==> config.mk <==
export PLATFORM = ihp-sg13g2
export DESIGN_NAME = pdua_int_ctrl
export DESIGN_NICKNAME = d
export VERILOG_FILES = /design/src/rtl/pdua_int_pkg.sv /design/src/rtl/pdua_edge_det.sv /design/src/rtl/pdua_int_ctrl.sv
export SDC_FILE = /design/constraint.sdc
export NUM_CORES = 1
export LEC_CHECK = 0
export BUFFER_PORTS_ARGS = -buffer_cell sg13g2_buf_2
export CAP_MARGIN = 15
export CORE_MARGIN = 20
export CORE_UTILIZATION = 45
export CTS_BUF_LIST = sg13g2_buf_4 sg13g2_buf_8 sg13g2_buf_16
export CTS_CLUSTER_DIAMETER = 30
export DETAILED_ROUTE_END_ITERATION = 7
export GPL_TIMING_DRIVEN = 0
export PLACE_DENSITY = 0.69
export SYNTH_ARGS = -nofsm -noshare
export SYNTH_HDL_FRONTEND = slang
export SYNTH_HIERARCHICAL = 1
export SYNTH_SLANG_ARGS = --single-unit
==> constraint.sdc <==
create_clock -name clk -period 1.3 [get_ports clk]
set_input_delay 0.065 -clock clk [delete_from_list [all_inputs] [get_ports clk]]
set_output_delay 0.065 -clock clk [all_outputs]
set_load 0.02 [all_outputs]
==> src/rtl/pdua_int_pkg.sv <==
// ============================================================================
// Module   : pdua_int_pkg
// Brief    : Shared types, defaults and priority encoder for pdua_int_ctrl.
// Revision : 1.0
// ============================================================================
`default_nettype none

package pdua_int_pkg;

    localparam int DEF_NUM_SRC   = 8;
    localparam int DEF_VEC_WIDTH = 3;

    typedef enum logic [1:0] {
        ST_IDLE     = 2'd0,
        ST_PULSE    = 2'd1,
        ST_WAIT_ACK = 2'd2,
        ST_GAP      = 2'd3
    } state_t;

    // Scans downward so the last hit, i.e. the lowest set index, wins.
    function automatic logic [4:0] prio_lowest(input logic [31:0] req);
        logic [4:0] idx;
        idx = '0;
        for (int i = 31; i >= 0; i--) begin
            if (req[i]) begin
                idx = 5'(i);
            end
        end
        return idx;
    endfunction

endpackage

`default_nettype wire

==> src/rtl/pdua_edge_det.sv <==
// ============================================================================
// Module   : pdua_edge_det
// Brief    : Parameterised-width rising-edge detector (delay register + AND).
// Revision : 1.0
// ============================================================================
`default_nettype none

module pdua_edge_det #(
    parameter int WIDTH = 8
) (
    input  logic             clk,
    input  logic             rst,
    input  logic [WIDTH-1:0] sig_i,
    output logic [WIDTH-1:0] rise_o
);

    logic [WIDTH-1:0] sig_d_q;

    always_ff @(posedge clk or posedge rst) begin
        if (rst) begin
            sig_d_q <= '0;
        end else begin
            sig_d_q <= sig_i;
        end
    end

    assign rise_o = sig_i & ~sig_d_q;

endmodule

`default_nettype wire

==> src/rtl/pdua_int_ctrl.sv <==
// ============================================================================
// Module   : pdua_int_ctrl
// Brief    : PDUA interrupt requester: edge-latched pending bits, enable mask,
//            lowest-index priority, INT pulse / int_clr handshake with retry.
// Revision : 1.0
// ============================================================================
`default_nettype none

module pdua_int_ctrl
    import pdua_int_pkg::*;
#(
    parameter int                  NUM_SRC      = DEF_NUM_SRC,
    parameter int                  VEC_WIDTH    = DEF_VEC_WIDTH,
    parameter int                  RETRY_CYCLES = 255,
    parameter logic [NUM_SRC-1:0]  MASK_RESET   = '1
) (
    input  logic                 clk,
    input  logic                 rst,
    input  logic [NUM_SRC-1:0]   irq,
    input  logic                 mask_we,
    input  logic [NUM_SRC-1:0]   mask_wdata,
    input  logic                 int_clr,
    output logic                 INT,
    output logic [VEC_WIDTH-1:0] int_vec,
    output logic [NUM_SRC-1:0]   pending,
    output logic [NUM_SRC-1:0]   mask,
    output logic                 busy
);

    localparam int CNT_W = ($clog2(RETRY_CYCLES + 1) > 8) ? $clog2(RETRY_CYCLES + 1) : 8;
    localparam logic [CNT_W-1:0] RETRY_LAST = CNT_W'(RETRY_CYCLES - 1);

    state_t               state_q, state_d;
    logic [VEC_WIDTH-1:0] vec_q, vec_d;
    logic [CNT_W-1:0]     cnt_q, cnt_d;
    logic [NUM_SRC-1:0]   pending_q, pending_d;
    logic [NUM_SRC-1:0]   mask_q, mask_d;
    logic [NUM_SRC-1:0]   rise;
    logic [NUM_SRC-1:0]   eligible;
    logic [VEC_WIDTH-1:0] winner;
    logic                 ack;

    pdua_edge_det #(
        .WIDTH (NUM_SRC)
    ) u_edge_det (
        .clk    (clk),
        .rst    (rst),
        .sig_i  (irq),
        .rise_o (rise)
    );

    assign eligible = pending_q & mask_q;
    assign winner   = VEC_WIDTH'(prio_lowest(32'(eligible)));

    always_comb begin
        state_d = state_q;
        vec_d   = vec_q;
        cnt_d   = cnt_q;
        ack     = 1'b0;
        case (state_q)
            ST_IDLE: begin
                if (|eligible) begin
                    vec_d   = winner;
                    state_d = ST_PULSE;
                end
            end
            ST_PULSE: begin
                cnt_d = '0;
                if (int_clr) begin
                    ack     = 1'b1;
                    state_d = ST_GAP;
                end else begin
                    state_d = ST_WAIT_ACK;
                end
            end
            ST_WAIT_ACK: begin
                cnt_d = cnt_q + 1'b1;
                if (int_clr) begin
                    ack     = 1'b1;
                    state_d = ST_GAP;
                end else if ((RETRY_CYCLES != 0) && (cnt_q == RETRY_LAST)) begin
                    state_d = ST_PULSE;
                end
            end
            ST_GAP: begin
                state_d = ST_IDLE;
            end
            default: begin
                state_d = ST_IDLE;
            end
        endcase

        // Clear before OR-ing new rises so a same-cycle re-request stays pending.
        pending_d = pending_q;
        if (ack) begin
            pending_d[vec_q] = 1'b0;
        end
        pending_d = pending_d | rise;

        mask_d = mask_we ? mask_wdata : mask_q;
    end

    always_ff @(posedge clk or posedge rst) begin
        if (rst) begin
            state_q   <= ST_IDLE;
            vec_q     <= '0;
            cnt_q     <= '0;
            pending_q <= '0;
            mask_q    <= MASK_RESET;
        end else begin
            state_q   <= state_d;
            vec_q     <= vec_d;
            cnt_q     <= cnt_d;
            pending_q <= pending_d;
            mask_q    <= mask_d;
        end
    end

    assign INT     = (state_q == ST_PULSE);
    assign busy    = (state_q != ST_IDLE);
    assign int_vec = vec_q;
    assign pending = pending_q;
    assign mask    = mask_q;

endmodule

`default_nettype wire

# ---- Word level (Yosys, flattened, before mapping)
# Cells that the tools add are included.
dict set report word_totals {
  rom_bits 0
  elab_cells 48
  out_inout_bits 21
  latchBits 0
  regBits 37
  mem_count 0
  ramBits 0
}
dict set report classes {
  eq_ne 6
  order_cmp 2
  multipliers 0
  reduce_logical 8
  n_bitwise 6
  n_shift 0
  div_mod_pow 0
  n_mux 19
  n_addsub 1
}
# cell n
set ops {}
lappend ops {{8-bit bitwise AND} 3}
lappend ops {{3-bit two-way mux} 8}
lappend ops {{8-bit inverter} 2}
lappend ops {{8-bit one-hot mux with 2 select lines} 1}
lappend ops {{8-bit by 1-bit adder with 8-bit output (second input constant)} 1}
lappend ops {{8-bit == test (second input constant)} 1}
lappend ops {{8-bit two-way mux} 1}
lappend ops {{8-bit bitwise OR} 1}
lappend ops {{2-bit one-hot mux with 4 select lines} 1}
lappend ops {{8-bit OR reduction} 1}
lappend ops {{2-bit two-way mux} 3}
lappend ops {{2-bit == test (second input constant)} 2}
lappend ops {{3-bit by 4-bit less-than comparator with 1-bit output (second input constant)} 1}
lappend ops {{1-bit two-way mux} 4}
lappend ops {{2-bit AND reduction} 2}
lappend ops {{2-bit nonzero test} 2}
lappend ops {{1-bit demux with 3-bit select} 1}
lappend ops {{3-bit by 1-bit >= comparator with 1-bit output (second input constant)} 1}
lappend ops {{3-bit != test (second input constant)} 1}
lappend ops {{2-bit by 1-bit == test with 1-bit output (second input constant)} 1}
lappend ops {{2-bit logical NOT} 1}
lappend ops {{2-bit != test (second input constant)} 1}
lappend ops {{2-bit OR reduction} 1}
lappend ops {{1-bit logical AND} 1}

# ---- Logic depth before layout (Yosys ltp)
# Gate-level depths: netlist of run 1.
dict set report depth {
  word_depth 9
  ltp_mapped 6
}

# ---- Hierarchy
# The synthesis of run 1 kept the hierarchy.
# module cells_each area_per_inst_um2 instances
set by_module_without_submodules {}
lappend by_module_without_submodules {pdua_int_ctrl 163 2676.1 1}
lappend by_module_without_submodules {pdua_edge_det 17 499.0 1}

# ---- Worst setup path after synthesis of run 1
# No wires, ideal clock.
dict set report synth_path {
  path_kind {reg-to-reg}
  startpoint {register state_q[1]}
  endpoint {register pending_q[1] (netlist: pending[1])}
  slack_ns 0.340
  t_arrival_ns 0.841
  path_stages_with_launch 7
  setup_ns 0.119
  required_ns 1.181
  period_less_slack_ns 0.960
  path_cell_list {dfrbpq_1 -> buf_16 -> nand2b_2 -> nand2_2 -> nand3_1 -> or3_1 -> a21o_1}
}
dict set report synth_between {
  elab_chain_cells 5
  word_cells_on_any_way 6
  cone_classes {2 x eq/ne; 2 x mux; 1 x bitwise; 1 x reduce/logical}
}
# item line_no
set synth_rtl {}
lappend synth_rtl {{start: declaration} pdua_int_ctrl.sv:33} ;# state_t state_q, state_d;
lappend synth_rtl {{start signal: assignment} pdua_int_ctrl.sv:111} ;# state_q <= state_d;
lappend synth_rtl {{2-bit by 1-bit == test with 1-bit output or 2-bit == test (tied branches)} pdua_int_ctrl.sv:60} ;# case (state_q)
lappend synth_rtl {{2-bit OR reduction (no line) (*)} -}
lappend synth_rtl {{1-bit two-way mux (*)} -}
lappend synth_rtl {{8-bit two-way mux (*)} pdua_int_ctrl.sv:95} ;# if (ack) begin
lappend synth_rtl {{8-bit bitwise OR (*)} pdua_int_ctrl.sv:98} ;# pending_d = pending_d | rise;
lappend synth_rtl {{net pending_d[1]} pdua_int_ctrl.sv:36} ;# logic [NUM_SRC-1:0] pending_q, pending_d;
lappend synth_rtl {{end signal: assignment} pdua_int_ctrl.sv:114} ;# pending_q <= pending_d;
lappend synth_rtl {{end: declaration} pdua_int_ctrl.sv:36}
# The timed path passes the listed nets; every way through them passes the cells marked *.
# A chain may end at the register's enable or synchronous reset.

# ---- Worst setup path in the final report of run 1
# Ends and elaborated chain as after synthesis.

==> results of run 1 <==
-- per-layer routing --
metal / up-vias / global-route usage / wire, µm
Metal1: 782 / - / -
Metal2: 611 / 0.133 / 3030
Metal3: 10 / 0.0921 / 2710
Metal4: 0 / 0 / 41
Metal5: - / 0 / 0
-- cell type report --
cell class	instances	area (µm²)
Buffer	4	83.5
Clock buffer	9	131
Clock inverter	3	16.3
Fill cell	339	2620
Inverter	19	103
Multi-Input combinational cell	120	1180
Sequential cell	37	1810
Timing Repair Buffer	64	689
-- power by group through the flow --
| stage | clock (W) | sequential (W) | combinational [W] |
|---|---|---|---|
| 2_1_floorplan | 0 | 0.00202 | 0.000585 |
| 3_3_place_gp | 0 | 0.00199 | 0.000913 |
| 3_5_place_dp | 0 | 0.00199 | 0.000939 |
| 4_1_cts | 0.000526 | 0.00198 | 0.000974 |
| 5_1_grt | 0.000568 | 0.00200 | 0.00108 |
| 6_report | 0.000520 | 0.00198 | 0.000968 |
-- kinds of logic (layout without fill, tap and decap cells) --
kind of cell	Yosys count	in the layout	synth area share
simple gates	76	76	0.225
compound gates	40	40	0.123
flops	37	37	0.571
buf+inv	23	99	0.0589
mux	3	3	0.0171
xor+xnor	1	1	0.00457
-- repair_timing --
| item | CTS | global route |
|---|---|---|
| endpoints found under the hold margin | 16 | 0 |
| hold buffers | 16 | 0 |
| setup buffers | 0 | 1 |
| endpoints found under the setup margin | 0 | 4 |
-- state kept, by name (all words and copies together) (netlist names) --
signal and cells:
cnt_q 8, state_q 2, mask 8, int_vec 3, u_edge_det/sig_d_q 8, pending 8
-- per-stage QoR --
step / setup slack, ps / power [W] / area (µm²)
floorplan: 340 / 0.00261 / 3180
detailed placement: 48.0 / 0.00293 / 3590
finish: 92.5 / 0.00346 / 4010
global route: -5.60 / 0.00365 / 4010
CTS: 27.3 / 0.00348 / 4000
global placement: 222 / 0.00290 / 3540
-- cell usage in the layout (no fill, tap or decap), drive strengths merged --
master,instances
or3,4
a21oi,18
nor2b,15
dlygate4sd3,16
o21ai,13
dfrbpq,37
nor3,5
xor2,1
nor2,15
a221oi,1
inv,22
nand3,7
nand4,2
nand3b,2
a22oi,3
buf,61
mux2,3
and2,1
nand2b,11
or4,1
a21o,5
nand2,13
-- synthesized netlist by cell type (all sizes together) (2+ instances only) --
cell type,number
mux2,3
nand3b,2
or3,4
nor2,15
buf,4
nand2b,11
a21oi,18
a22oi,3
nor2b,15
dfrbpq,37
nand4,2
nand3,7
a21o,5
nor3,5
inv,19
nand2,13
o21ai,13
-- worst max-delay path, delay by kind of cell, from the launching register on --
kind / cells / cell delay [ps]
and+or+nand+nor: 4 / 450
buffers and inverters: 3 / 330
DFF: 1 / 200
AOI/OAI and AO/OA: 1 / 110
-- worst max path at each step --
stage	from	end	slack [ps]	cells past startpoint
after floorplan	state_q[1]	pending[1]	340	6
after global placement	state_q[1]	pending[1]	220	6
after detailed placement	state_q[1]	pending[1]	50	7
after CTS	state_q[1]	pending[1]	30	7
after global routing	state_q[1]	cnt_q[7]	-6	7
final	state_q[1]	pending[1]	90	8
==> flow_summary.ini, run 1 <==
[placement]
place_hpwl_um = 4450
gp_congestion = 0.523
portBuffers = 40
dp_cells = 227

[die]
die_area_mm2 = 0.0154
start_util = 0.479
taps = 0
ios = 41
rows = 21
dieWidth_um = 124
die_h_um = 124
design.core.area_mm2 = 0.00663

[synthesis]
ys_types = 27
yosysSeqAreaShare = 0.571
syn_area_per_cell_um2 = 17.6
ys_warn_count = 4
synthCells = 180
syn_nets = 200
synth_area_leader_cell = dfrbpq_1
ys_ff_latch = 37
synth_top_area_share = 0.571
synthTopCellsByArea = dfrbpq_1 (57%), a21oi_1 (5.1%), o21ai_1 (3.7%), nor2_1 (3.4%), inv_1 (3.3%)
syn_area_mm2 = 0.00318
synth_flop_cell = dfrbpq_1

[power]
p_switching_w = 0.000909
total_leakage_power_nw = 193
clockPowerShare = 0.150
vdd_ir_drop_max_mv = 3.64
p_int_w = 0.00255
powerDensity_mw_per_mm2 = 863
swShare = 0.263
p_seq_frac = 0.570
combPwrFrac = 0.279

[drt]
routed_wl_um = 5780
drc_errors = 0
num_vias = 1403
viasPerCell = 5.48
wl_per_cell_um = 22.6
drt-pass1-iter-count = 4
ant_nets = 0
drtIter0Drc = 41

[critical_path]
ff2ff_path_depth = 8
worstPathCellList = buf_16 -> buf_1 -> nand2b_2 -> nand2_2 -> nand3_1 -> buf_4 -> or3_1 -> a21o_1
cp-start-kind = flip-flop
r2r-start = state_q[1]
worstPathArrival_ps = 1320
reg2reg_slack_ps = 90
worstPathRequired_ps = 1410
critPathMaxStageDelay_ps = 200
worstSetupPathType = flip-flop to flip-flop
end_kind = flip-flop
regToRegEndpoint = pending[1]
slowest_stage = dfrbpq_1
path_max_fanout = 8

[global_route]
antenna_found_initial = 0
grt_max_degree = 9
grt_overflow = 0
track_usage = 0.0550
grt_pass1_vias = 1541
grt_first_pass_wirelength_um = 9410

[timing]
tightest_slew_ps = 236
finalSetupTns_ps = 0
holdWs_ps = 64.3
setup_viol_count_final = 0
finalCritPeriodShare = 0.929
hold_violations = 0
slew_headroom = 0.906
max_freq_mhz = 828
fin_skew_ps = 5.01
finalCriticalPeriod_ps = 1210
maxSlewViolCount = 0
drv_fanout = 0

[status]
status = finished, final reports clean

[clock_tree]
cts.sinks = 37
cts_made_buffers = 9
cts_resized = 0
cts.htree.levels = 3
cts_root_buffer = buf_4
cts_tree = done
clkLatencyLatePin_ps = 230
clock_path_buffers = 2
path_clk_slew_ps = 40

[min_path]
hold_start = int_clr
hold_end = state_q[0]
hp-class = primary input to flip-flop
hold_path_depth = 3

[final_layout]
nets = 275
fin_util = 0.605
syn_to_final_growth_pct = 26.3
final_cells = 256
drive_gt1_frac = 0.246
num_antenna_cells = 0

[run]
max-cap-violations = 0
No activity file was read; power rests on OpenSTA's default activity.
==> inputs of run 2 (changes only) <==
REMOVE_ABC_BUFFERS = 1   (was unset)
==> run 2 against run 1 <==
  * First-iteration DRC count rose by 24%
  * Hold slack better by 4.5 ps
  * Worst setup slack better by 39 ps
  * Cell count down 0.39%
  * Register-to-register slack better by 40 ps
  * Power is 2.5% lower
  * Die area stayed put
  * Highest routed layer unchanged
==> flow_summary.ini, run 2 (synthesized netlist as in run 1, its figures left out) <==
[drt]
routed-wl-metal3_um = 2580
ant_nets = 0
drt-pass1-iter-count = 4
routed_wl_um = 5710
metal4_wirelength_um = 57
viasPerCell = 5.48
drtIter0Drc = 51
num_vias = 1397
drc_errors = 0
wl_per_cell_um = 22.4
metal2_length_um = 3080

[placement]
place_hpwl_um = 4390
gp_congestion = 0.516
place_area_mm2 = 0.00352
portBuffers = 40

[status]
status = finished, final reports clean

[critical_path]
worstPathCellList = buf_2 -> buf_2 -> nand2b_1 -> nand2_2 -> nand3_1 -> or3_1 -> a21o_1
path_max_fanout = 8
cp-start-kind = flip-flop
slowest_stage = dfrbpq_1
critPathBufInv = 2
critPathMaxStageDelay_ps = 190
path_delay_family = simple AND/OR/NAND/NOR gates
end_kind = flip-flop
crit_path_frequent_cell = buf_2
worstPathArrival_ps = 1270
r2r-start = state_q[0]
worstPathRequired_ps = 1410
cp-startpoint = state_q[0]
worstSetupPathType = flip-flop to flip-flop

[clock_tree]
cts_root_buffer = buf_4
cts_tree = done
path_clk_slew_ps = 40
clock_path_buffers = 2
clkLatencyLatePin_ps = 220
cts.sinks = 37
cts.htree.levels = 3
cts_made_buffers = 9

[timing]
drv_fanout = 0
max_freq_mhz = 856
slew_headroom = 0.912
fin_skew_ps = 6.81
setup_viol_count_final = 0
maxSlewViolCount = 0
hold_violations = 0
finalCriticalPeriod_ps = 1170
finalCritPeriodShare = 0.898
rsz0062_at_grt = no
finalSetupTns_ps = 0
tightest_slew_ps = 222

[global_route]
grt_max_degree = 9
grt_first_pass_wirelength_um = 9060
grt_overflow = 0
track_usage = 0.0534
grt_pass1_vias = 1437
antenna_found_initial = 0

[run]
max-cap-violations = 0

[power]
total_leakage_power_nw = 190
powerDensity_mw_per_mm2 = 853
vdd_ir_drop_max_mv = 9.22

[final_layout]
fillerInstances = 355
drive_gt1_frac = 0.243
seq_area_mm2 = 0.00181
finish.instance_area_mm2 = 0.00396
final_common_cell = buf_2
nets = 274
multiInputGateArea_mm2 = 0.00118
num_antenna_cells = 0
final_cell_mix = buf_2 (42), dfrbpq_1 (37), inv_1 (22)
syn_to_final_growth_pct = 24.6

[die]
ios = 41
start_util = 0.479
die_h_um = 124
taps = 0
dieWidth_um = 124
design.core.area_mm2 = 0.00663
rows = 21
die_area_mm2 = 0.0154

[min_path]
hp-class = primary input to flip-flop
hold_start = int_clr
==> run 2: area by class of cell <==
type,count,share of cell area
clock inverters,3,0.00413
repair buffers,67,0.181
flip-flops and latches,37,0.458
multi-input cells,120,0.297
clock buffers,9,0.0330
inverters,19,0.0261
==> run 2: worst paths after layout <==
path	endpoint	slack, ps	depth (start not counted)
max in group asynchronous	pending[0]	700	4
hold / removal	state_q[1]	70	3
setup / recovery	pending[1]	130	7
hold reg to reg	mask[2]	300	2
setup reg to reg	pending[1]	130	7
min in group asynchronous	u_edge_det/sig_d_q[3]	220	2
==> run 2: repair_timing <==
action,CTS,global route
setup endpoints to repair,0,3
hold buffers,17,0
hold endpoints to repair,16,0
gates resized for setup,0,2
setup buffers,0,1
==> run 2: worst register-to-register path, stage by stage, from the launching register on <==
cell	delay, ps
dfrbpq_1	190
buf_2	120
buf_2	120
nand2b_1	120
nand2_2	60
nand3_1	160
or3_1	170
a21o_1	110
==> run 2: report_power, final <==
group	total (W)	switching, W	internal (W)
combinational	0.000885	0.000485	0.000400
sequential	0.00197	0.000159	0.00181
clock	0.000517	0.000256	0.000260
total	0.00338	0.000900	0.00248
==> run 2: layer usage <==
metal   up-vias  track usage  share of wire
Metal1      780            -              -
Metal2      605        0.131           0.54
Metal3       12       0.0880           0.45
Metal4        0            0          0.010
Metal5        -            0              0
==> run 2: metrics by stage <==
stage / hold WS (ps) / std cells / total power, W / utilization / setup WS (ps)
2_1_floorplan: 97.2 / 176 / 0.00250 / - / 312
3_3_place_gp: 164 / 216 / 0.00279 / 0.521 / 132
3_5_place_dp: 164 / 225 / 0.00283 / 0.531 / 50.8
4_1_cts: 63.4 / 254 / 0.00338 / 0.595 / 35.5
5_1_grt: 61.8 / 255 / 0.00354 / 0.597 / 54.3
6_report: 68.8 / 255 / 0.00338 / 0.597 / 132
==> inputs of run 3 (changes only) <==
==> constraint.sdc (replaced) <==
create_clock -name clk -period 1.3 [get_ports clk]
set_input_delay 0.13 -clock clk [delete_from_list [all_inputs] [get_ports clk]]
set_output_delay 0.13 -clock clk [all_outputs]
set_load 0.02 [all_outputs]
==> run 3 against run 2 <==
  * Global-route usage fell by 0.18 points
  * Sequential cell count did not move
  * Clock power barely moved
  * Largest cell class unchanged
  * Critical endpoint unchanged
  * Clock skew rose by 0.80 ps
  * Via count fell by 2.7%
  * Power fell by 0.65%
==> flow_summary.ini, run 3 (synthesized netlist as in run 1, its figures left out) <==
[status]
status = finished, final reports clean

[critical_path]
r2r-start = state_q[0]
path_max_fanout = 8
worstSetupPathType = flip-flop to flip-flop
end_kind = flip-flop
worstPathRequired_ps = 1410
reg2reg_slack_ps = 80
ff2ff_path_depth = 7
worstPathArrival_ps = 1330
critPathMaxStageDelay_ps = 190
path_delay_family = simple AND/OR/NAND/NOR gates
critPathBufInv = 2
slowest_stage = dfrbpq_1
regToRegEndpoint = pending[1]
cp-start-kind = flip-flop
worstPathCellList = buf_1 -> buf_2 -> nand2b_1 -> nand2_2 -> nand3_1 -> or3_1 -> a21o_1

[drt]
metal4_wirelength_um = 34
viasPerCell = 5.52
drtIter0Drc = 45
routed_wl_um = 5540
ant_nets = 0
routed-wl-metal3_um = 2570
drt-pass1-iter-count = 4
drc_errors = 0
wl_per_cell_um = 22.5
metal2_length_um = 2940
num_vias = 1359

[clock_tree]
path_clk_slew_ps = 40
clkLatencyLatePin_ps = 220
cts_root_buffer = buf_4
cts_tree = done
clock_path_buffers = 2
cts_made_buffers = 9
cts.sinks = 37
cts.htree.levels = 3

[placement]
place_area_mm2 = 0.00352
gp_congestion = 0.516
portBuffers = 40
dp_cells = 225
place_hpwl_um = 4390

[final_layout]
syn_to_final_growth_pct = 19.9
final_common_cell = buf_2
final_cell_mix = buf_2 (41), dfrbpq_1 (37), inv_1 (22)
final_cells = 246
num_antenna_cells = 0
finish.instance_area_mm2 = 0.00381
fillerInstances = 367
nets = 265
drive_gt1_frac = 0.248

[die]
start_util = 0.479
die_area_mm2 = 0.0154
taps = 0
dieWidth_um = 124
ios = 41
rows = 21
die_h_um = 124
design.core.area_mm2 = 0.00663

[power]
powerDensity_mw_per_mm2 = 881
vdd_ir_drop_max_mv = 9.25
power_w = 0.00335
total_leakage_power_nw = 196

[min_path]
hold_start = mask_wdata[0]
hold_end = mask[0]
hp-class = primary input to flip-flop
hold_path_depth = 2

[timing]
setup_viol_count_final = 0
maxSlewViolCount = 0
finalSetupTns_ps = 0
hold_violations = 0
drv_fanout = 0
fin_skew_ps = 7.62
finalCriticalPeriod_ps = 1220
max_freq_mhz = 817
finalCritPeriodShare = 0.942
holdWs_ps = 42.1
slew_headroom = 0.912
tightest_slew_ps = 222

[global_route]
grt_max_degree = 9
antenna_found_initial = 0
track_usage = 0.0517
grt_overflow = 0
grt_pass1_vias = 1404
grt_first_pass_wirelength_um = 8800

[run]
max-cap-violations = 0
==> run 3: changes by cell type in the layout (fill, tap and decap cells not counted) <==
cell,previous run,this run
buf_2,42,41
dlygate4sd3_1,17,8
buf_1,8,9
==> run 3: worst max-delay path by stage <==
stage / start / to / slack [ps] / depth (start not counted)
finish: state_q[0] / pending[1] / 80 / 7
global route: state_q[0] / pending[1] / -0.3 / 7
CTS: state_q[0] / pending[1] / 40 / 7
detailed placement: state_q[0] / pending[1] / 50 / 7
global placement: state_q[0] / pending[1] / 130 / 5
floorplan: state_q[0] / pending[1] / 310 / 5
==> run 3: final cells by class <==
| type | instances | area [µm²] | area share |
|---|---|---|---|
| clock buffer | 9 | 131 | 0.0343 |
| clock inverter | 3 | 16.3 | 0.00429 |
| inverter | 19 | 103 | 0.0272 |
| multi-input combinational | 120 | 1180 | 0.309 |
| sequential | 37 | 1810 | 0.476 |
| timing repair buffer | 58 | 568 | 0.149 |
==> run 3: what timing repair did <==
action	CTS	global route
gates resized for setup	0	1
setup endpoints to repair	0	3
setup buffers	0	1
endpoints found under the hold margin	7	1
hold buffers	7	1
==> run 3: per-stage QoR <==
step / util / worst slack (ps)
3_5_place_dp: 0.531 / 50.8
4_1_cts: 0.570 / 35.5
5_1_grt: 0.574 / -0.286
2_1_floorplan: - / 312
6_report: 0.574 / 75.9
3_3_place_gp: 0.521 / 132
==> run 3: layer usage <==
layer	vias to the layer above	track usage	part of all wire
Metal5	-	0	0
Metal4	0	0	0.0061
Metal2	592	0.125	0.53
Metal3	4	0.0866	0.46
Metal1	763	-	-
==> run 3: where the power goes <==
group | internal [W] | switching, W | total (W)
clock | 0.000260 | 0.000257 | 0.000517
sequential | 0.00181 | 0.000159 | 0.00197
combinational | 0.000381 | 0.000482 | 0.000863
total | 0.00246 | 0.000897 | 0.00335
